--- src/rtl/ysyx_23060236_icache_refill.sv ---
// I-cache line refill: one AXI4 INCR burst of 8x32-bit beats per miss.
// Ports: miss req/ack, fence.i, array write port, AXI4 AR/R channels.
module ysyx_23060236_icache_refill #(
  parameter logic [6:0] ADDR_HI = 7'b1010000,
  parameter logic [3:0] AXI_ID  = 4'd0
) (
  input  logic        clock,
  input  logic        reset,
  input  logic        req_valid,
  output logic        req_ready,
  input  logic [24:0] req_addr,
  input  logic        inst_fencei,
  output logic        refill_done,
  output logic        refill_err,
  output logic [24:0] icache_awaddr,
  output logic [31:0] icache_wdata,
  output logic        icache_wvalid,
  output logic        icache_inval,
  output logic        arvalid,
  input  logic        arready,
  output logic [31:0] araddr,
  output logic [3:0]  arid,
  output logic [7:0]  arlen,
  output logic [2:0]  arsize,
  output logic [1:0]  arburst,
  input  logic        rvalid,
  output logic        rready,
  input  logic [31:0] rdata,
  input  logic [1:0]  rresp,
  input  logic        rlast,
  input  logic [3:0]  rid
);

  typedef enum logic [1:0] {
    S_IDLE,
    S_AR,
    S_R,
    S_DONE
  } state_t;

  state_t      state_q, state_d;
  logic [19:0] base_q, base_d;
  logic [2:0]  cnt_q, cnt_d;
  logic        err_q, err_d;
  logic        drop_q, drop_d;
  logic        wvalid_q, wvalid_d;
  logic [31:0] wdata_q, wdata_d;
  logic [24:0] waddr_q, waddr_d;

  logic        req_fire;
  logic        beat_fire;
  logic        beat_bad;
  logic        wr_ok;
  logic        unused_addr_lo;

  // Line offset bits are irrelevant: the whole line is fetched.
  assign unused_addr_lo = ^req_addr[4:0];

  assign req_fire  = (state_q == S_IDLE) && req_valid;
  assign beat_fire = (state_q == S_R) && rvalid;

  // rlast must appear on beat 7 and only there.
  assign beat_bad = (rresp != 2'b00)
                  | (rid != AXI_ID)
                  | (rlast ^ (cnt_q == 3'd7));

  // A bad beat, or any beat once the line is doomed, is not written.
  assign wr_ok = beat_fire && !beat_bad && !err_q
              && !drop_q && !inst_fencei;

  always_ff @(posedge clock or posedge reset) begin
    if (reset) begin
      state_q  <= S_IDLE;
      base_q   <= '0;
      cnt_q    <= '0;
      err_q    <= 1'b0;
      drop_q   <= 1'b0;
      wvalid_q <= 1'b0;
      wdata_q  <= '0;
      waddr_q  <= '0;
    end else begin
      state_q  <= state_d;
      base_q   <= base_d;
      cnt_q    <= cnt_d;
      err_q    <= err_d;
      drop_q   <= drop_d;
      wvalid_q <= wvalid_d;
      wdata_q  <= wdata_d;
      waddr_q  <= waddr_d;
    end
  end

  always_comb begin
    state_d = state_q;
    unique case (state_q)
      S_IDLE: if (req_valid) state_d = S_AR;
      S_AR:   if (arready) state_d = S_R;
      S_R:    if (rvalid && rlast) state_d = S_DONE;
      S_DONE: state_d = S_IDLE;
      default: state_d = S_IDLE;
    endcase
  end

  always_comb begin
    base_d   = base_q;
    cnt_d    = cnt_q;
    err_d    = err_q;
    drop_d   = drop_q;
    wvalid_d = wr_ok;
    wdata_d  = wdata_q;
    waddr_d  = waddr_q;
    if (req_fire) begin
      base_d = req_addr[24:5];
      cnt_d  = '0;
      err_d  = 1'b0;
      drop_d = 1'b0;
    end
    if (beat_fire) begin
      cnt_d = cnt_q + 3'd1;
      if (beat_bad) err_d = 1'b1;
    end
    // The burst keeps running, but the line is abandoned.
    if ((state_q == S_AR || state_q == S_R) && inst_fencei)
      drop_d = 1'b1;
    if (wr_ok) begin
      wdata_d = rdata;
      waddr_d = {base_q, cnt_q, 2'b00};
    end
  end

  always_comb begin
    req_ready     = (state_q == S_IDLE);
    arvalid       = (state_q == S_AR);
    araddr        = (state_q == S_AR) ? {ADDR_HI, base_q, 5'b0} : '0;
    arid          = AXI_ID;
    arlen         = 8'd7;
    arsize        = 3'b010;
    arburst       = 2'b01;
    rready        = (state_q == S_R);
    refill_done   = (state_q == S_DONE);
    refill_err    = (state_q == S_DONE) && err_q;
    icache_inval  = (state_q == S_DONE) && (err_q || drop_q);
    icache_wvalid = wvalid_q;
    icache_wdata  = wdata_q;
    icache_awaddr = waddr_q;
  end

endmodule
--- config.mk ---
export PLATFORM = asap7
export DESIGN_NAME = ysyx_23060236_icache_refill
export DESIGN_NICKNAME = d
export VERILOG_FILES = /design/src/rtl/ysyx_23060236_icache_refill.sv
export SDC_FILE = /design/constraint.sdc
export NUM_CORES = 1
export LEC_CHECK = 0
export BUFFER_PORTS_ARGS = -buffer_cell BUFx3_ASAP7_75t_R
export CAP_MARGIN = 40
export CELL_PAD_IN_SITES_DETAIL_PLACEMENT = 0
export CELL_PAD_IN_SITES_GLOBAL_PLACEMENT = 1
export CORE_UTILIZATION = 39
export CORNER = TC
export DETAILED_ROUTE_END_ITERATION = 10
export PLACE_DENSITY = 0.9
export SYNTH_ARGS = -nofsm -noshare
export SYNTH_HDL_FRONTEND = slang
export SYNTH_SLANG_ARGS = --single-unit
--- constraint.sdc ---
# times in ps, capacitances in fF
create_clock -name clock -period 340 [get_ports clock]
set_clock_uncertainty 5 [all_clocks]
set_input_delay 51 -clock clock [delete_from_list [all_inputs] [get_ports clock]]
set_output_delay 51 -clock clock [all_outputs]
set_load 3 [all_outputs]
--- asap7_excerpts/config.mk ---
# Excerpt of asap7/config.mk
# The design's config.mk overrides what is set with ?=.
export DONT_USE_CELLS          = *x1p*_ASAP7* *xp*_ASAP7*
export DONT_USE_CELLS          += SDF* ICG*
export PLACE_DENSITY ?= 0.60
export MIN_ROUTING_LAYER       ?= M2
export MIN_CLK_ROUTING_LAYER   ?= M4
export MAX_ROUTING_LAYER       ?= M7
--- asap7_excerpts/tech.lef ---
# Excerpt of asap7/lef/asap7_tech_1x_201209.lef
LAYER M1
  TYPE ROUTING ;
  DIRECTION VERTICAL ;
  PITCH 0.036 ;
  WIDTH 0.018 ;
END M1
LAYER M2
  TYPE ROUTING ;
  DIRECTION HORIZONTAL ;
  WIDTH 0.018 ;
  PITCH 0.045 0.036 ;
END M2
LAYER M3
  TYPE ROUTING ;
  DIRECTION VERTICAL ;
  PITCH 0.036 ;
  WIDTH 0.018 ;
END M3
LAYER M4
  TYPE ROUTING ;
  DIRECTION HORIZONTAL ;
  PITCH 0.048 ;
  WIDTH 0.024 ;
END M4
LAYER M5
  TYPE ROUTING ;
  DIRECTION VERTICAL ;
  PITCH 0.048 ;
  WIDTH 0.024 ;
END M5
LAYER M6
  TYPE ROUTING ;
  DIRECTION HORIZONTAL ;
  PITCH 0.064 ;
  WIDTH 0.032 ;
END M6
LAYER M7
  TYPE ROUTING ;
  DIRECTION VERTICAL ;
  PITCH 0.064 ;
  WIDTH 0.032 ;
  TYPE ROUTING ;
  DIRECTION VERTICAL ;
END M7
# Excerpt of asap7/lef/asap7sc7p5t_28_R_1x_220121a.lef
SITE asap7sc7p5t
  CLASS CORE ;
  SIZE 0.054 BY 0.270 ;
END asap7sc7p5t
--- asap7_excerpts/setRC.tcl ---
# Excerpt of asap7/setRC.tcl
# Resistance in kohm and capacitance in fF, per um of wire. Final timing uses extracted values instead.
set_layer_rc -layer M2 -resistance 4.62311E-02 -capacitance 1.84542E-01
set_layer_rc -layer M3 -resistance 3.63251E-02 -capacitance 1.53955E-01
set_layer_rc -layer M4 -resistance 2.03083E-02 -capacitance 1.89434E-01
set_layer_rc -layer M5 -resistance 1.93005E-02 -capacitance 1.71593E-01
set_layer_rc -layer M6 -resistance 1.18619E-02 -capacitance 1.76146E-01
set_layer_rc -layer M7 -resistance 1.25311E-02 -capacitance 1.47030E-01
set_wire_rc -signal -resistance 3.23151E-02 -capacitance 1.73323E-01
set_wire_rc -clock -resistance 5.13971E-02 -capacitance 1.44549E-01
--- asap7_excerpts/cells.lib ---
/* Parts of the Liberty data used for synthesis and timing (excerpt, values as in the source).
   Cells: for some kinds of gate, the type with the most total area after synthesis (run 1). It also
   covers part of the worst setup path after layout (run 1). Delay tables are given for some arcs of
   that path, cut to the rows and columns near its slews and loads. Units and nominal conditions,
   the same in each file, are given once. Other cells, attributes and tables are omitted. */
/* asap7/lib/NLDM/asap7sc7p5t_INVBUF_RVT_TT_nldm_220122.lib.gz */
library (asap7sc7p5t_INVBUF_RVT_TT_nldm_211120) {
  delay_model : table_lookup;
  capacitive_load_unit (1,ff);
  leakage_power_unit : "1pW";
  time_unit : "1ps";
  voltage_unit : "1V";
  input_threshold_pct_fall : 50;
  input_threshold_pct_rise : 50;
  nom_temperature : 25;
  nom_voltage : 0.7;
  output_threshold_pct_fall : 50;
  output_threshold_pct_rise : 50;
  slew_lower_threshold_pct_fall : 10;
  slew_lower_threshold_pct_rise : 10;
  slew_upper_threshold_pct_fall : 90;
  slew_upper_threshold_pct_rise : 90;
  operating_conditions (PVT_0P7V_25C) {
    process : 1;
    temperature : 25;
    voltage : 0.7;
  }
  lu_table_template (delay_template_7x7_x1) {
    variable_1 : input_net_transition;
    variable_2 : total_output_net_capacitance;
  }
  cell (BUFx2_ASAP7_75t_R) {
    area : 0.0729;
    leakage_power () {
      value : 136.426;
    }
    pin (Y) {
      direction : output;
      function : "A";
      max_capacitance : 92.16;
    }
    pin (A) {
      direction : input;
      capacitance : 0.534279;
    }
  }
  cell (BUFx3_ASAP7_75t_R) {
    area : 0.08748;
    pin (Y) {
      direction : output;
      function : "A";
      max_capacitance : 92.16;
      timing () {
        related_pin : "A";
        timing_sense : positive_unate;
        timing_type : combinational;
        cell_fall (delay_template_7x7_x1) {
          index_1 ("20, 40");
          index_2 ("1.44, 2.88, 5.76, 11.52");
          values ( \
            "22.0225, 24.2364, 27.9728, 34.4761", \
            "28.2286, 30.5576, 34.4179, 41.1153" \
          );
        }
      }
    }
    pin (A) {
      direction : input;
      capacitance : 0.62959;
    }
  }
  cell (BUFx4f_ASAP7_75t_R) {
    area : 0.11664;
    pin (Y) {
      direction : output;
      function : "A";
      max_capacitance : 184.32;
      timing () {
        related_pin : "A";
        timing_sense : positive_unate;
        timing_type : combinational;
        cell_rise (delay_template_7x7_x1) {
          index_1 ("10, 20, 40");
          index_2 ("11.52, 23.04, 46.08, 92.16");
          values ( \
            "27.5154, 39.1462, 62.1463, 108.011", \
            "30.7449, 42.3014, 65.3089, 111.178", \
            "36.0322, 47.7255, 70.6173, 116.476" \
          );
        }
      }
    }
    pin (A) {
      direction : input;
      capacitance : 1.00419;
    }
  }
}
/* asap7/lib/NLDM/asap7sc7p5t_OA_RVT_TT_nldm_211120.lib.gz */
library (asap7sc7p5t_OA_RVT_TT_nldm_211120) {
  cell (OA21x2_ASAP7_75t_R) {
    area : 0.10206;
    leakage_power () {
      value : 177.822;
    }
    pin (Y) {
      direction : output;
      function : "(A1 * B) + (A2 * B)";
      max_capacitance : 92.16;
    }
    pin (A1) {
      direction : input;
      capacitance : 0.554684;
    }
    pin (A2) {
      direction : input;
      capacitance : 0.584891;
    }
    pin (B) {
      direction : input;
      capacitance : 0.572654;
    }
  }
}
/* asap7/lib/NLDM/asap7sc7p5t_SEQ_RVT_TT_nldm_220123.lib */
library (asap7sc7p5t_SEQ_RVT_TT_nldm_220123) {
  lu_table_template (delay_template_7x7) {
    variable_1 : input_net_transition;
    variable_2 : total_output_net_capacitance;
  }
  cell (DFFASRHQNx1_ASAP7_75t_R) {
    area : 0.37908;
    leakage_power () {
      value : 288.555;
    }
    pin (QN) {
      direction : output;
      function : "IQN";
      max_capacitance : 46.08;
      timing () {
        related_pin : "CLK";
        timing_sense : non_unate;
        timing_type : rising_edge;
        cell_fall (delay_template_7x7) {
          index_1 ("20, 40");
          index_2 ("2.88, 5.76");
          values ( \
            "72.3062, 85.7377", \
            "77.9739, 91.4094" \
          );
        }
      }
    }
    pin (CLK) {
      direction : input;
      capacitance : 0.462899;
    }
    pin (D) {
      direction : input;
      capacitance : 0.561679;
    }
    pin (RESETN) {
      direction : input;
      capacitance : 0.73979;
    }
    pin (SETN) {
      direction : input;
      capacitance : 1.07945;
    }
    ff (IQN,IQNN) {
      clear : "!SETN";
      clocked_on : "CLK";
      next_state : "!D";
      preset : "!RESETN";
    }
  }
}
/* asap7/lib/NLDM/asap7sc7p5t_SIMPLE_RVT_TT_nldm_211120.lib.gz */
library (asap7sc7p5t_SIMPLE_RVT_TT_nldm_211120) {
  lu_table_template (delay_template_7x7_x1) {
    variable_1 : input_net_transition;
    variable_2 : total_output_net_capacitance;
  }
  cell (NAND2x1_ASAP7_75t_R) {
    area : 0.08748;
    pin (Y) {
      direction : output;
      function : "(!A) + (!B)";
      max_capacitance : 46.08;
      timing () {
        related_pin : "A";
        timing_sense : negative_unate;
        timing_type : combinational;
        cell_rise (delay_template_7x7_x1) {
          index_1 ("40, 80, 160");
          index_2 ("0.72, 1.44, 2.88, 5.76");
          values ( \
            "21.3315, 25.3203, 32.1452, 43.7216", \
            "29.1912, 34.8475, 43.9521, 58.3469", \
            "40.4332, 48.1528, 60.5689, 80.4883" \
          );
        }
      }
    }
    pin (A) {
      direction : input;
      capacitance : 0.990183;
    }
    pin (B) {
      direction : input;
      capacitance : 0.990331;
    }
  }
  cell (NOR2x1_ASAP7_75t_R) {
    area : 0.08748;
    pin (Y) {
      direction : output;
      function : "(!A * !B)";
      max_capacitance : 46.08;
      timing () {
        related_pin : "B";
        timing_sense : negative_unate;
        timing_type : combinational;
        cell_fall (delay_template_7x7_x1) {
          index_1 ("40, 80");
          index_2 ("0.72, 1.44, 2.88");
          values ( \
            "15.2783, 19.5744, 26.2043", \
            "20.1884, 25.9605, 35.1044" \
          );
        }
      }
    }
    pin (A) {
      direction : input;
      capacitance : 1.00136;
    }
    pin (B) {
      direction : input;
      capacitance : 1.01718;
    }
  }
  cell (OR4x1_ASAP7_75t_R) {
    area : 0.10206;
    leakage_power () {
      value : 88.8269;
    }
    pin (Y) {
      direction : output;
      function : "(A) + (B) + (C) + (D)";
      max_capacitance : 46.08;
    }
    pin (A) {
      direction : input;
      capacitance : 0.596175;
    }
    pin (B) {
      direction : input;
      capacitance : 0.551855;
    }
    pin (C) {
      direction : input;
      capacitance : 0.547777;
    }
    pin (D) {
      direction : input;
      capacitance : 0.567232;
    }
  }
}
### Use of the excerpt's cells after synthesis (run 1)

Instances and area:

| cell | number | area of all instances (um2) |
|---|---|---|
| DFFASRHQNx1 | 83 | 31.464 |
| OA21x2 | 56 | 5.715 |
| OR4x1 | 36 | 3.674 |
| BUFx2 | 47 | 3.426 |
| NAND2x1 | 24 | 2.100 |
| NOR2x1 | 24 | 2.100 |
| BUFx3 | 8 | 0.700 |
| BUFx4f | 1 | 0.117 |
| other types (18) | 146 | 11.329 |
| all cells | 425 | 60.624 |

### Cell delays on the worst setup path of the routed design (run 1)

Extracted parasitics: loads include the wires, and delays are computed at the effective capacitance, not at the whole load.

| launch | value |
|---|---|
| path kind | flip-flop to output port |
| clock arrival at the launching flip-flop | 62.8 ps |

Arc by arc:

| cell | timing arc | edges | wire delay to the input (ps) | slew at the input (ps) | load (fF) | arc delay (ps) |
|---|---|---|---|---|---|---|
| DFFASRHQNx1 | CLK -> QN | rise -> fall | 0.0 | 23.3 | 4.21 | 79.2 |
| NAND2x1 | A -> Y | fall -> rise | 0.4 | 48.8 | 1.96 | 30.0 |
| BUFx4f | A -> Y | rise -> rise | 0.2 | 32.2 | 24.83 | 45.2 |
| NOR2x1 | B -> Y | rise -> fall | 5.4 | 64.9 | 1.01 | 20.4 |
| BUFx3 | A -> Y | fall -> fall | 0.1 | 21.2 | 3.13 | 24.8 |

| at the end point | value |
|---|---|
| arrival time | 268.8 ps |
| required time | 284.0 ps |
| setup slack | 15.2 ps |

==> results of run 1 <==
==> power breakdown <==
part / total (W) / leakage, nW / switching [W] / internal, W
combinational: 0.000362 / 51.7 / 0.000191 / 0.000170
sequential: 0.000346 / 14.1 / 0.0000527 / 0.000293
clock: 0.000179 / 2.07 / 0.0000925 / 0.0000864
==> final cells by class <==
| cell class | instances | share of cell area, % |
|---|---|---|
| well taps | 90 | 3.25 |
| multi-input cells | 212 | 26.2 |
| flip-flops and latches | 83 | 38.9 |
| repair buffers | 185 | 19.9 |
| inverters | 67 | 3.66 |
| clock inverters | 1 | 0.0902 |
| tie cells | 112 | 6.06 |
| clock buffers | 14 | 2.00 |
==> worst register-to-register path: stages, from the launching register on <==
cell and delay [ps]:
DFFASRHQNx1 79, BUFx3 30, INVx1 16, AND5x1 43, AND3x1 31, BUFx3 41
OA21x2 41
==> cell families after synthesis <==
logic type | after synthesis | share of synthesized area [%]
AOI/OAI and AO/OA | 86 | 15.0
xor gates and xnor gates | 2 | 0.529
buffers and inverters | 128 | 13.1
DFF | 83 | 51.9
other | 2 | 0.144
and+or+nand+nor | 124 | 19.4
==> per-layer routing <==
| metal | track usage, % | vias up | share of wire [%] |
|---|---|---|---|
| M1 | - | 1744 | - |
| M2 | 17.6 | 2432 | 35 |
| M3 | 15.8 | 344 | 47 |
| M4 | 2.30 | 115 | 9.5 |
| M5 | 4.99 | 2 | 8.0 |
| M6 | 0 | 0 | 0 |
| M7 | 0 | - | 0 |
==> repair_timing <==
action / CTS / global route
hold endpoints to repair: 17 / 5
hold buffers: 17 / 5
endpoints found under the setup margin: 20 / 20
setup buffers: 1 / 1
resized for setup: 1 / 1
cloned: 0 / 0
==> worst max path at each step <==
stage	start	to	slack, ps
6_report	state_q[1]	araddr[17]	15
5_1_grt	state_q[1]	araddr[17]	0.1
4_1_cts	state_q[1]	araddr[23]	3
3_5_place_dp	state_q[1]	icache_awaddr[3]	57
3_3_place_gp	state_q[0]	araddr[23]	58
2_1_floorplan	reset	base_q[0]	67
==> stage by stage <==
stage | std cells | hold WS [ps] | area (um2) | setup slack [ps] | total power (W)
floorplan | 535 | 51.2 | 65.4 | 66.7 | 0.000608
finish | 764 | 3.08 | 80.9 | 15.2 | 0.000887
detailed placement | 725 | 53.4 | 77.4 | 56.9 | 0.000706
global route | 764 | 2.53 | 80.9 | 0.118 | 0.000920
global placement | 725 | 52.7 | 77.4 | 58.2 | 0.000703
CTS | 758 | 0.670 | 80.4 | 2.54 | 0.000889
==> Yosys cell counts <==
| master | instances | share of area (%) |
|---|---|---|
| INVx2 | 1 | 0.096 |
| OR3x1 | 4 | 0.58 |
| AND3x1 | 3 | 0.43 |
| NOR2x1 | 24 | 3.5 |
| AND5x1 | 1 | 0.19 |
| BUFx4f | 1 | 0.19 |
| AO32x1 | 1 | 0.19 |
| AOI21x1 | 23 | 4.4 |
| BUFx2 | 47 | 5.7 |
| BUFx6f | 5 | 1.2 |
| BUFx3 | 8 | 1.2 |
| OAI21x1 | 1 | 0.19 |
| AND2x2 | 3 | 0.43 |
| INVx1 | 66 | 4.8 |
| OR5x1 | 1 | 0.19 |
| AO21x1 | 5 | 0.72 |
| TIELOx1 | 1 | 0.072 |
| AND4x1 | 23 | 3.9 |
| OA21x2 | 56 | 9.4 |
| OR4x1 | 36 | 6.1 |
| NAND2x1 | 24 | 3.5 |
| TIEHIx1 | 1 | 0.072 |
| OR2x2 | 5 | 0.72 |
| XOR2x2 | 1 | 0.26 |
| XNOR2x2 | 1 | 0.26 |
| DFFASRHQNx1 | 83 | 52 |
==> registers in the layout, indices dropped and copies added (netlist names) <==
signal,count
base_q,20
err_q,1
icache_wdata,32
cnt_q,3
icache_wvalid,1
state_q,2
drop_q,1
icache_awaddr,23
==> flow_summary.html, run 1 <==
<table>
<tr><th>Metric</th><th>Value</th></tr>
<tr><th colspan="2">Worst setup path</th></tr>
<tr><td>Highest-delay cell along the critical path</td><td>DFFASRHQNx1</td></tr>
<tr><td>Worst reg2reg path endpoint</td><td>icache_awaddr[3]</td></tr>
<tr><td>CP Max Fanout</td><td>20</td></tr>
<tr><td>Worst path required time</td><td>roughly 280 ps</td></tr>
<tr><td>Kind of end point of the critical path</td><td>output port</td></tr>
<tr><td>Chain of cells forming the critical path</td><td>NAND2x1 &gt; BUFx4f &gt; NOR2x1 &gt; BUFx3</td></tr>
<tr><td>Category of cells accounting for the largest share of critical-path delay</td><td>flip-flops</td></tr>
<tr><td>R2R cell count</td><td>6</td></tr>
<tr><td>CP bufs+invs</td><td>2</td></tr>
<tr><td>Worst reg2reg startpoint</td><td>state_q[1]</td></tr>
<tr><td>Startpoint type of the worst setup path</td><td>flip-flop</td></tr>
<tr><td>Crit path depth</td><td>4</td></tr>
<tr><td>Worst setup path category</td><td>flip-flop to output port</td></tr>
<tr><td>Stage delay of the slowest cell on the critical path</td><td>a little under 80 ps</td></tr>
<tr><td>Data arrival at the endpoint of the critical path</td><td>approximately 270 ps</td></tr>
<tr><td>Flop2flop setup slack</td><td>around 37 ps</td></tr>
<tr><th colspan="2">Timing</th></tr>
<tr><td>Hold Fails Final Rpt</td><td>0</td></tr>
<tr><td>Least-Margin Pin Slew</td><td>around 130 ps</td></tr>
<tr><td>Slew HR</td><td>about three fifths</td></tr>
<tr><td>Max-slew violation count</td><td>0</td></tr>
<tr><td>Total negative slack</td><td>0 ps</td></tr>
<tr><td>Final worst path period need</td><td>between 300 and 400 ps</td></tr>
<tr><td>Finish-stage setup viols</td><td>0</td></tr>
<tr><td>Final Cycle Share</td><td>95.5%</td></tr>
<tr><td>RSZ-0062 raised after global routing</td><td>no</td></tr>
<tr><td>Maximum clock frequency</td><td>3080 MHz</td></tr>
<tr><th colspan="2">Clock network</th></tr>
<tr><td>Number of buffers added by the clock tree synthesis step</td><td>9</td></tr>
<tr><td>Root buf cell</td><td>BUFx4</td></tr>
<tr><td>Clock buffer depth</td><td>2</td></tr>
<tr><td>H-tree levels</td><td>3</td></tr>
<tr><td>Sink count of the clock tree</td><td>83</td></tr>
<tr><td>Clock insertion delay at the later pin of the skew report</td><td>~63 ps</td></tr>
<tr><td>Clock-pin slew of the registers on the worst-case setup and hold paths</td><td>between 20 and 25 ps</td></tr>
<tr><td>Clock tree from TritonCTS</td><td>built</td></tr>
<tr><th colspan="2">Placed design</th></tr>
<tr><td>Gp weighted congestion</td><td>0.545</td></tr>
<tr><td>Input/output buffers</td><td>roughly 150</td></tr>
<tr><td>Half-perimeter wire length of the detailed placement result</td><td>slightly above 1000 um</td></tr>
<tr><th colspan="2">Floorplanning</th></tr>
<tr><td>Die width</td><td>14.5 um</td></tr>
<tr><td>Floorplan die area</td><td>209 um2</td></tr>
<tr><td>Number of top-level pins</td><td>183</td></tr>
<tr><td>Total number of placement rows</td><td>45</td></tr>
<tr><td>Starting density of the core</td><td>roughly two fifths</td></tr>
<tr><td>Area inside the core boundary</td><td>about 150 um2</td></tr>
<tr><td>Height of the chip</td><td>14.5 um</td></tr>
<tr><th colspan="2">Pwr</th></tr>
<tr><td>LEAKAGE</td><td>about 68 nW</td></tr>
<tr><td>Maximum ir drop on the vdd rail</td><td>0.00270 V</td></tr>
<tr><td>P per Cell Area</td><td>between 10000 and 15000 nW/um2</td></tr>
<tr><th colspan="2">Finish</th></tr>
<tr><td>Area Overhead vs Synth</td><td>33.4%</td></tr>
<tr><td>Fillers</td><td>822</td></tr>
<tr><td>Post-Route Utilization</td><td>between 50 and 60%</td></tr>
<tr><td>Commonest cells after routing, fill and taps aside</td><td>BUFx3, TIEHIx1, DFFASRHQNx1</td></tr>
<tr><td>Seq. cell area</td><td>~31 um2</td></tr>
<tr><td>Most common cell after layout, fill and taps aside</td><td>BUFx3</td></tr>
<tr><td>Inserted Diodes</td><td>0</td></tr>
<tr><td>Area of the multi-input gates</td><td>approximately 21 um2</td></tr>
<tr><td>NumNets Final</td><td>740</td></tr>
<tr><td>Fraction of layout instances using a drive strength above 1</td><td>about 40%</td></tr>
<tr><th colspan="2">Detailed routing</th></tr>
<tr><td>Routed wl M3</td><td>around 670 um</td></tr>
<tr><td>Drt total wl</td><td>approximately 1400 um</td></tr>
<tr><td>Number of DRC violations after detailed routing</td><td>0</td></tr>
<tr><td>Wire length on M4</td><td>about 130 um</td></tr>
<tr><td>ANT nets after route</td><td>0</td></tr>
<tr><td>DR pass1 iterations</td><td>4</td></tr>
<tr><td>Wire length the detailed router placed on M2</td><td>approximately 500 um</td></tr>
<tr><td>Per-cell via count in the routed design</td><td>6.07</td></tr>
<tr><td>Wire length per cell after detailed routing</td><td>~1.8 um</td></tr>
<tr><td>Initial DRC Count</td><td>114</td></tr>
<tr><td>Via total after detailed routing</td><td>4637</td></tr>
<tr><th colspan="2">Synthesis</th></tr>
<tr><td>Netlist area before placement</td><td>60.6 um2</td></tr>
<tr><td>Post-synthesis instance total</td><td>425</td></tr>
<tr><td>Number of warning messages in the yosys log</td><td>1</td></tr>
<tr><td>Post-synthesis sequential area ratio</td><td>51.9%</td></tr>
<tr><td>Mean instance size in the synthesized netlist</td><td>around 0.14 um2</td></tr>
<tr><td>Number of distinct library cells after synthesis</td><td>26</td></tr>
<tr><td>Register bit total from synthesis</td><td>between 80 and 90</td></tr>
<tr><th colspan="2">Worst hold path</th></tr>
<tr><td>Worst min-delay path class</td><td>primary input to async pin</td></tr>
<tr><th colspan="2">Flow run</th></tr>
<tr><td>Number of max-cap violations</td><td>0</td></tr>
<tr><th colspan="2">Status</th></tr>
<tr><td>Result of the run</td><td>finished, final reports clean</td></tr>
<tr><th colspan="2">Global route</th></tr>
<tr><td>Grt ovf</td><td>0</td></tr>
<tr><td>Global-route wire length before repair</td><td>between 2000 and 2500 um</td></tr>
<tr><td>Vias in the first global route</td><td>about 4.6k</td></tr>
<tr><td>GR Util All Layers</td><td>8.23%</td></tr>
<tr><td>Maximum number of pins on one net before global-route repair</td><td>45</td></tr>
</table>
Note: power is estimated with default switching activity, not from simulation.
==> inputs of run 2 (changes only) <==
--- a/config.mk
+++ b/config.mk
@@ -13,6 +13,7 @@
 export CORNER = TC
 export DETAILED_ROUTE_END_ITERATION = 10
 export PLACE_DENSITY = 0.9
+export RECOVER_POWER = 50
 export SYNTH_ARGS = -nofsm -noshare
 export SYNTH_HDL_FRONTEND = slang
 export SYNTH_SLANG_ARGS = --single-unit
==> flow_summary.html, run 2 (synthesis results as in run 1) <==
<table>
<tr><th>Metric</th><th>Value</th></tr>
<tr><th colspan="2">Status</th></tr>
<tr><td>Result of the run</td><td>finished, final reports clean (unchanged)</td></tr>
<tr><th colspan="2">Timing</th></tr>
<tr><td>Final worst path period need</td><td>323 ps (was 325 ps)</td></tr>
<tr><td>RSZ-0062 raised after global routing</td><td>no (unchanged)</td></tr>
<tr><td>Total negative slack</td><td>0 ps (unchanged)</td></tr>
<tr><td>Max-slew violation count</td><td>0 (unchanged)</td></tr>
<tr><td>Final Cycle Share</td><td>95.1% (was 95.5%)</td></tr>
<tr><td>Maximum clock frequency</td><td>3090 MHz (was 3080 MHz)</td></tr>
<tr><td>Hold Fails Final Rpt</td><td>0 (unchanged)</td></tr>
<tr><td>Worst path setup slack after routing</td><td>16.8 ps (was 15.2 ps)</td></tr>
<tr><td>Least-Margin Pin Slew</td><td>239 ps (was 130 ps)</td></tr>
<tr><td>Finish-stage setup viols</td><td>0 (unchanged)</td></tr>
<tr><td>Slew HR</td><td>25.3% (was 59.3%)</td></tr>
<tr><th colspan="2">Detailed routing</th></tr>
<tr><td>DR pass1 iterations</td><td>4 (unchanged)</td></tr>
<tr><td>Per-cell via count in the routed design</td><td>6.06 (was 6.07)</td></tr>
<tr><td>Wire length the detailed router placed on M2</td><td>499 um (was 496 um)</td></tr>
<tr><td>ANT nets after route</td><td>0 (unchanged)</td></tr>
<tr><td>Via total after detailed routing</td><td>4628 (was 4637)</td></tr>
<tr><td>Drt total wl</td><td>1420 um (was 1410 um)</td></tr>
<tr><td>Wire length per cell after detailed routing</td><td>1.85 um (about the same)</td></tr>
<tr><td>Wire length on M4</td><td>130 um (was 134 um)</td></tr>
<tr><td>Routed wl M3</td><td>672 um (was 667 um)</td></tr>
<tr><td>Initial DRC Count</td><td>98 (was 114)</td></tr>
<tr><td>Number of DRC violations after detailed routing</td><td>0 (unchanged)</td></tr>
<tr><th colspan="2">Flow run</th></tr>
<tr><td>Number of max-cap violations</td><td>0 (unchanged)</td></tr>
<tr><th colspan="2">Finish</th></tr>
<tr><td>Area Overhead vs Synth</td><td>32.3% (was 33.4%)</td></tr>
<tr><td>NumNets Final</td><td>740 (unchanged)</td></tr>
<tr><td>Fillers</td><td>842 (was 822)</td></tr>
<tr><td>Most common cell after layout, fill and taps aside</td><td>BUFx3 (unchanged)</td></tr>
<tr><td>Commonest cells after routing, fill and taps aside</td><td>BUFx3, TIEHIx1, DFFASRHQNx1 (unchanged)</td></tr>
<tr><td>Inserted Diodes</td><td>0 (unchanged)</td></tr>
<tr><td>Flip-flop count of the largest register, all copies and words added</td><td>32 (unchanged)</td></tr>
<tr><td>Fraction of layout instances using a drive strength above 1</td><td>39.6% (was 39.8%)</td></tr>
<tr><th colspan="2">Global route</th></tr>
<tr><td>Grt ovf</td><td>0 (unchanged)</td></tr>
<tr><td>Maximum number of pins on one net before global-route repair</td><td>45 (unchanged)</td></tr>
<tr><td>Global-route wire length before repair</td><td>2210 um (unchanged)</td></tr>
<tr><td>GR Util All Layers</td><td>8.23% (unchanged)</td></tr>
<tr><td>Vias in the first global route</td><td>4556 (unchanged)</td></tr>
<tr><th colspan="2">Floorplanning</th></tr>
<tr><td>Starting density of the core</td><td>40.2% (unchanged)</td></tr>
<tr><td>Floorplan die area</td><td>209 um2 (unchanged)</td></tr>
<tr><td>Die width</td><td>14.5 um (unchanged)</td></tr>
<tr><td>Number of top-level pins</td><td>183 (unchanged)</td></tr>
<tr><td>Area inside the core boundary</td><td>151 um2 (unchanged)</td></tr>
<tr><td>Total number of placement rows</td><td>45 (unchanged)</td></tr>
<tr><td>Height of the chip</td><td>14.5 um (unchanged)</td></tr>
<tr><th colspan="2">Clock network</th></tr>
<tr><td>H-tree levels</td><td>3 (unchanged)</td></tr>
<tr><td>Clock-pin slew of the registers on the worst-case setup and hold paths</td><td>23 ps (about the same)</td></tr>
<tr><td>Clock buffer depth</td><td>2 (unchanged)</td></tr>
<tr><td>Sink count of the clock tree</td><td>83 (unchanged)</td></tr>
<tr><td>Root buf cell</td><td>BUFx4 (unchanged)</td></tr>
<tr><td>Number of buffers added by the clock tree synthesis step</td><td>9 (unchanged)</td></tr>
<tr><td>Clock tree from TritonCTS</td><td>built (unchanged)</td></tr>
<tr><td>Clock insertion delay at the later pin of the skew report</td><td>63 ps (about the same)</td></tr>
<tr><th colspan="2">Worst setup path</th></tr>
<tr><td>Stage delay of the slowest cell on the critical path</td><td>79 ps (about the same)</td></tr>
<tr><td>Worst path required time</td><td>284 ps (about the same)</td></tr>
<tr><td>CP Max Fanout</td><td>20 (unchanged)</td></tr>
<tr><td>Highest-delay cell along the critical path</td><td>DFFASRHQNx1 (unchanged)</td></tr>
<tr><td>Worst setup path category</td><td>flip-flop to output port (unchanged)</td></tr>
<tr><td>Chain of cells forming the critical path</td><td>NAND2x1 &gt; BUFx4f &gt; NOR2x1 &gt; BUFx3 (unchanged)</td></tr>
<tr><td>Data arrival at the endpoint of the critical path</td><td>267 ps (was 269 ps)</td></tr>
<tr><td>Kind of end point of the critical path</td><td>output port (unchanged)</td></tr>
<tr><td>Category of cells accounting for the largest share of critical-path delay</td><td>flip-flops (unchanged)</td></tr>
<tr><td>CP bufs+invs</td><td>2 (unchanged)</td></tr>
<tr><td>Flop2flop setup slack</td><td>36 ps (was 37 ps)</td></tr>
<tr><td>Startpoint type of the worst setup path</td><td>flip-flop (unchanged)</td></tr>
<tr><th colspan="2">Pwr</th></tr>
<tr><td>P per Cell Area</td><td>11000 nW/um2 (about the same)</td></tr>
<tr><td>LEAKAGE</td><td>65.6 nW (was 67.9 nW)</td></tr>
<tr><td>Maximum ir drop on the vdd rail</td><td>0.00268 V (was 0.00270 V)</td></tr>
<tr><th colspan="2">Placed design</th></tr>
<tr><td>Input/output buffers</td><td>148 (unchanged)</td></tr>
<tr><td>Worst-case setup slack after placement</td><td>56.9 ps (unchanged)</td></tr>
<tr><td>Half-perimeter wire length of the detailed placement result</td><td>1040 um (unchanged)</td></tr>
<tr><td>Gp weighted congestion</td><td>0.545 (unchanged)</td></tr>
<tr><th colspan="2">Worst hold path</th></tr>
<tr><td>Worst min-delay path class</td><td>primary input to flip-flop (was primary input to async pin)</td></tr>
</table>
-- run 2: layout make-up --
type	count	area (um2)	area share, %
Tap cell	90	2.62	3.27
Clock inverter	1	0.0729	0.0909
Inverter	67	2.95	3.67
Clock buffer	14	1.62	2.02
Tie cell	112	4.90	6.11
Multi-Input combinational cell	212	21.2	26.4
Timing Repair Buffer	185	15.5	19.3
Sequential cell	83	31.5	39.2
-- run 2: final timing paths --
kind	start	endpoint	cells past startpoint
max	state_q[1]	araddr[17]	4
min	rlast	state_q[0]	2
max reg2reg	state_q[1]	icache_awaddr[3]	6
min reg2reg	icache_awaddr[7]	icache_awaddr[7]	1
max in group asynchronous	reset	icache_wdata[30]	3
min in group asynchronous	reset	icache_awaddr[20]	2
-- run 2: repair_timing --
action | 4_1_cts | 5_1_grt
hold buffers | 17 | 5
resized for setup | 1 | 1
setup endpoints to repair | 20 | 20
endpoints found under the hold margin | 17 | 5
setup buffers | 1 | 1
pin swaps | 0 | 0
-- run 2: power breakdown --
part,internal [W],leakage (nW),total [W],switching [W]
sequential,0.000294,14.1,0.000346,0.0000528
combinational,0.000167,49.4,0.000359,0.000191
clock,0.0000864,2.07,0.000179,0.0000922
-- run 2: per-layer routing --
metal | GRT usage (%) | vias up | share of wire [%]
M1 | - | 1744 | -
M7 | 0 | - | 0
M3 | 15.8 | 345 | 47
M2 | 17.6 | 2423 | 35
M4 | 2.30 | 116 | 9.2
M6 | 0 | 0 | 0
M5 | 4.99 | 0 | 8.0
-- run 2: per-stage QoR --
step	utilization (%)	hold WS (ps)	std cells	total power [W]	area [um2]
floorplan	-	51.2	535	0.000608	65.4
finish	53.2	6.88	764	0.000884	80.2
global route	53.2	2.53	764	0.000917	80.2
CTS	53.3	0.670	758	0.000889	80.4
global placement	51.3	52.7	725	0.000703	77.4
detailed placement	51.3	53.4	725	0.000706	77.4
==> inputs of run 3 (changes only) <==
--- a/config.mk
+++ b/config.mk
@@ -14,6 +14,7 @@
 export DETAILED_ROUTE_END_ITERATION = 10
 export PLACE_DENSITY = 0.9
 export RECOVER_POWER = 50
+export SETUP_SLACK_MARGIN = 30.0
 export SYNTH_ARGS = -nofsm -noshare
 export SYNTH_HDL_FRONTEND = slang
 export SYNTH_SLANG_ARGS = --single-unit
==> flow_summary.html, run 3 (synthesis results as in run 1) <==
<table>
<tr><th>Metric</th><th>Value</th></tr>
<tr><th colspan="2">Pwr</th></tr>
<tr><td>Comb power frac</td><td>41.0% (was 40.6%)</td></tr>
<tr><td>Part of the power in registers</td><td>38.9% (was 39.2%)</td></tr>
<tr><td>LEAKAGE</td><td>65.1 nW (was 65.6 nW)</td></tr>
<tr><td>Clock network fraction of total power</td><td>20.1% (was 20.2%)</td></tr>
<tr><td>Internal power summed over all cells</td><td>0.000550 W (was 0.000547 W)</td></tr>
<tr><td>Maximum ir drop on the vdd rail</td><td>0.00276 V (was 0.00268 V)</td></tr>
<tr><td>P per Cell Area</td><td>11100 nW/um2 (was 11000 nW/um2)</td></tr>
<tr><td>Switching share of power</td><td>38.0% (was 38.1%)</td></tr>
<tr><td>Power dissipated by switching net loads</td><td>0.000337 W (was 0.000336 W)</td></tr>
<tr><th colspan="2">Worst setup path</th></tr>
<tr><td>CP Max Fanout</td><td>25 (was 20)</td></tr>
<tr><td>Worst path required time</td><td>382 ps (was 284 ps)</td></tr>
<tr><td>Startpoint type of the worst setup path</td><td>flip-flop (unchanged)</td></tr>
<tr><td>Data arrival at the endpoint of the critical path</td><td>338 ps (was 267 ps)</td></tr>
<tr><td>Kind of end point of the critical path</td><td>flip-flop (was output port)</td></tr>
<tr><td>Worst setup path category</td><td>flip-flop to flip-flop (was flip-flop to output port)</td></tr>
<tr><th colspan="2">Finish</th></tr>
<tr><td>Most common cell after layout, fill and taps aside</td><td>BUFx3 (unchanged)</td></tr>
<tr><td>Flip-flop count of the largest register, all copies and words added</td><td>32 (unchanged)</td></tr>
<tr><td>Area Overhead vs Synth</td><td>32.3% (about the same)</td></tr>
<tr><td>Commonest cells after routing, fill and taps aside</td><td>BUFx3, TIEHIx1, DFFASRHQNx1 (unchanged)</td></tr>
<tr><td>NumNets Final</td><td>740 (unchanged)</td></tr>
<tr><td>Inserted Diodes</td><td>0 (unchanged)</td></tr>
<tr><td>Final design instance area without fill</td><td>80.2 um2 (about the same)</td></tr>
<tr><td>Fraction of layout instances using a drive strength above 1</td><td>39.6% (unchanged)</td></tr>
<tr><th colspan="2">Clock network</th></tr>
<tr><td>Clock insertion delay at the later pin of the skew report</td><td>63 ps (about the same)</td></tr>
<tr><td>H-tree levels</td><td>3 (unchanged)</td></tr>
<tr><td>Sink count of the clock tree</td><td>83 (unchanged)</td></tr>
<tr><td>Clock tree from TritonCTS</td><td>built (unchanged)</td></tr>
<tr><td>Root buf cell</td><td>BUFx4 (unchanged)</td></tr>
<tr><td>Clock-pin slew of the registers on the worst-case setup and hold paths</td><td>23 ps (about the same)</td></tr>
<tr><td>Clock buffer depth</td><td>2 (unchanged)</td></tr>
<tr><td>Number of buffers added by the clock tree synthesis step</td><td>9 (unchanged)</td></tr>
<tr><th colspan="2">Global route</th></tr>
<tr><td>Grt ovf</td><td>0 (unchanged)</td></tr>
<tr><td>Vias in the first global route</td><td>4568 (was 4556)</td></tr>
<tr><td>GR Util All Layers</td><td>8.24% (was 8.23%)</td></tr>
<tr><td>Maximum number of pins on one net before global-route repair</td><td>45 (unchanged)</td></tr>
<tr><td>Global-route wire length before repair</td><td>2210 um (about the same)</td></tr>
<tr><th colspan="2">Placed design</th></tr>
<tr><td>Half-perimeter wire length of the detailed placement result</td><td>1040 um (unchanged)</td></tr>
<tr><td>Placement-stage cell area</td><td>77.4 um2 (unchanged)</td></tr>
<tr><td>Gp weighted congestion</td><td>0.545 (unchanged)</td></tr>
<tr><td>Input/output buffers</td><td>148 (unchanged)</td></tr>
<tr><th colspan="2">Timing</th></tr>
<tr><td>RSZ-0062 raised after global routing</td><td>no (unchanged)</td></tr>
<tr><td>Total negative slack</td><td>0 ps (unchanged)</td></tr>
<tr><td>Maximum clock frequency</td><td>3370 MHz (was 3090 MHz)</td></tr>
<tr><td>Final worst path period need</td><td>296 ps (was 323 ps)</td></tr>
<tr><td>Finish-stage setup viols</td><td>0 (unchanged)</td></tr>
<tr><td>Least-Margin Pin Slew</td><td>238 ps (was 239 ps)</td></tr>
<tr><td>Max-slew violation count</td><td>0 (unchanged)</td></tr>
<tr><td>Worst Hold Slack</td><td>6.55 ps (was 6.88 ps)</td></tr>
<tr><td>Final Cycle Share</td><td>87.2% (was 95.1%)</td></tr>
<tr><td>Hold Fails Final Rpt</td><td>0 (unchanged)</td></tr>
<tr><td>Slew HR</td><td>25.6% (was 25.3%)</td></tr>
<tr><th colspan="2">Floorplanning</th></tr>
<tr><td>Die width</td><td>14.5 um (unchanged)</td></tr>
<tr><td>Area inside the core boundary</td><td>151 um2 (unchanged)</td></tr>
<tr><td>Number of top-level pins</td><td>183 (unchanged)</td></tr>
<tr><td>Starting density of the core</td><td>40.2% (unchanged)</td></tr>
<tr><td>Total number of placement rows</td><td>45 (unchanged)</td></tr>
<tr><td>Floorplan die area</td><td>209 um2 (unchanged)</td></tr>
<tr><td>Height of the chip</td><td>14.5 um (unchanged)</td></tr>
<tr><th colspan="2">Detailed routing</th></tr>
<tr><td>Number of DRC violations after detailed routing</td><td>0 (unchanged)</td></tr>
<tr><td>ANT nets after route</td><td>0 (unchanged)</td></tr>
<tr><td>Wire length per cell after detailed routing</td><td>1.85 um (about the same)</td></tr>
<tr><td>Drt total wl</td><td>1420 um (about the same)</td></tr>
<tr><td>DR pass1 iterations</td><td>3 (was 4)</td></tr>
<tr><td>Via total after detailed routing</td><td>4637 (was 4628)</td></tr>
<tr><td>Per-cell via count in the routed design</td><td>6.07 (was 6.06)</td></tr>
<tr><td>Initial DRC Count</td><td>115 (was 98)</td></tr>
<tr><th colspan="2">Flow run</th></tr>
<tr><td>Number of max-cap violations</td><td>0 (unchanged)</td></tr>
<tr><th colspan="2">Worst hold path</th></tr>
<tr><td>Worst min-delay path class</td><td>primary input to flip-flop (unchanged)</td></tr>
<tr><th colspan="2">Status</th></tr>
<tr><td>Result of the run</td><td>finished, final reports clean (unchanged)</td></tr>
</table>
-- run 3: power groups by stage --
stage                     Clock, W  Combinational [W]  Sequential, W
after detailed placement         0           0.000350       0.000357
after global routing      0.000191           0.000380       0.000349
after CTS                 0.000183           0.000365       0.000345
after global placement           0           0.000347       0.000356
after floorplan                  0           0.000261       0.000348
final                     0.000179           0.000364       0.000345
-- run 3: path summary, 6_finish.rpt --
check / from / endpoint / slack (ps) / cells past startpoint
worst max-delay path: state_q[1] / icache_awaddr[3] / 44 / 6
worst min-delay path: rlast / state_q[0] / 7 / 2
worst max register to register: state_q[1] / icache_awaddr[3] / 44 / 6
worst min register to register: icache_awaddr[7] / icache_awaddr[7] / 52 / 1
max in group asynchronous: reset / icache_wdata[30] / 130 / 3
min in group asynchronous: reset / icache_awaddr[20] / 36 / 2
-- run 3: worst max-delay path: stages, from the launching register on --
cell and delay (ps):
DFFASRHQNx1 67, BUFx2 32, INVx1 19, AND5x1 43
AND3x1 31, BUFx3 41, OA21x2 34
-- run 3: final cells by class --
| type | count | area [um2] |
|---|---|---|
| fillers | 847 | 70.7 |
| flip-flops and latches | 83 | 31.5 |
| multi-input cells | 212 | 21.2 |
| repair buffers | 185 | 15.4 |
| tie cells | 112 | 4.90 |
| inverters | 67 | 2.95 |
| well taps | 90 | 2.62 |
| clock buffers | 14 | 1.62 |
| clock inverters | 1 | 0.0729 |
-- run 3: stage by stage --
stage | power, W | utilization [%] | instances | worst slack (ps)
after floorplan | 0.000608 | - | 535 | 66.7
after global placement | 0.000703 | 51.3 | 725 | 58.2
after detailed placement | 0.000706 | 51.3 | 725 | 56.9
after CTS | 0.000892 | 53.3 | 759 | 30.6
after global routing | 0.000920 | 53.1 | 764 | 33.4
final | 0.000887 | 53.1 | 764 | 43.6
-- run 3: what timing repair did --
action | 4_1_cts | 5_1_grt
hold buffers | 17 | 5
resized for setup | 3 | 2
setup buffers | 2 | 0
gates cloned | 0 | 0
setup endpoints to repair | 20 | 20
hold endpoints to repair | 17 | 5
-- run 3: routing by layer --
layer | wire length [um] | GRT usage, % | vias up | share of wire (%)
M5 | 112 | 4.99 | 2 | 7.9
M1 | - | - | 1744 | -
M2 | 498 | 17.6 | 2446 | 35
M3 | 675 | 15.8 | 330 | 48
M4 | 131 | 2.30 | 115 | 9.2
M7 | 0 | 0 | - | 0
M6 | 0 | 0 | 0 | 0
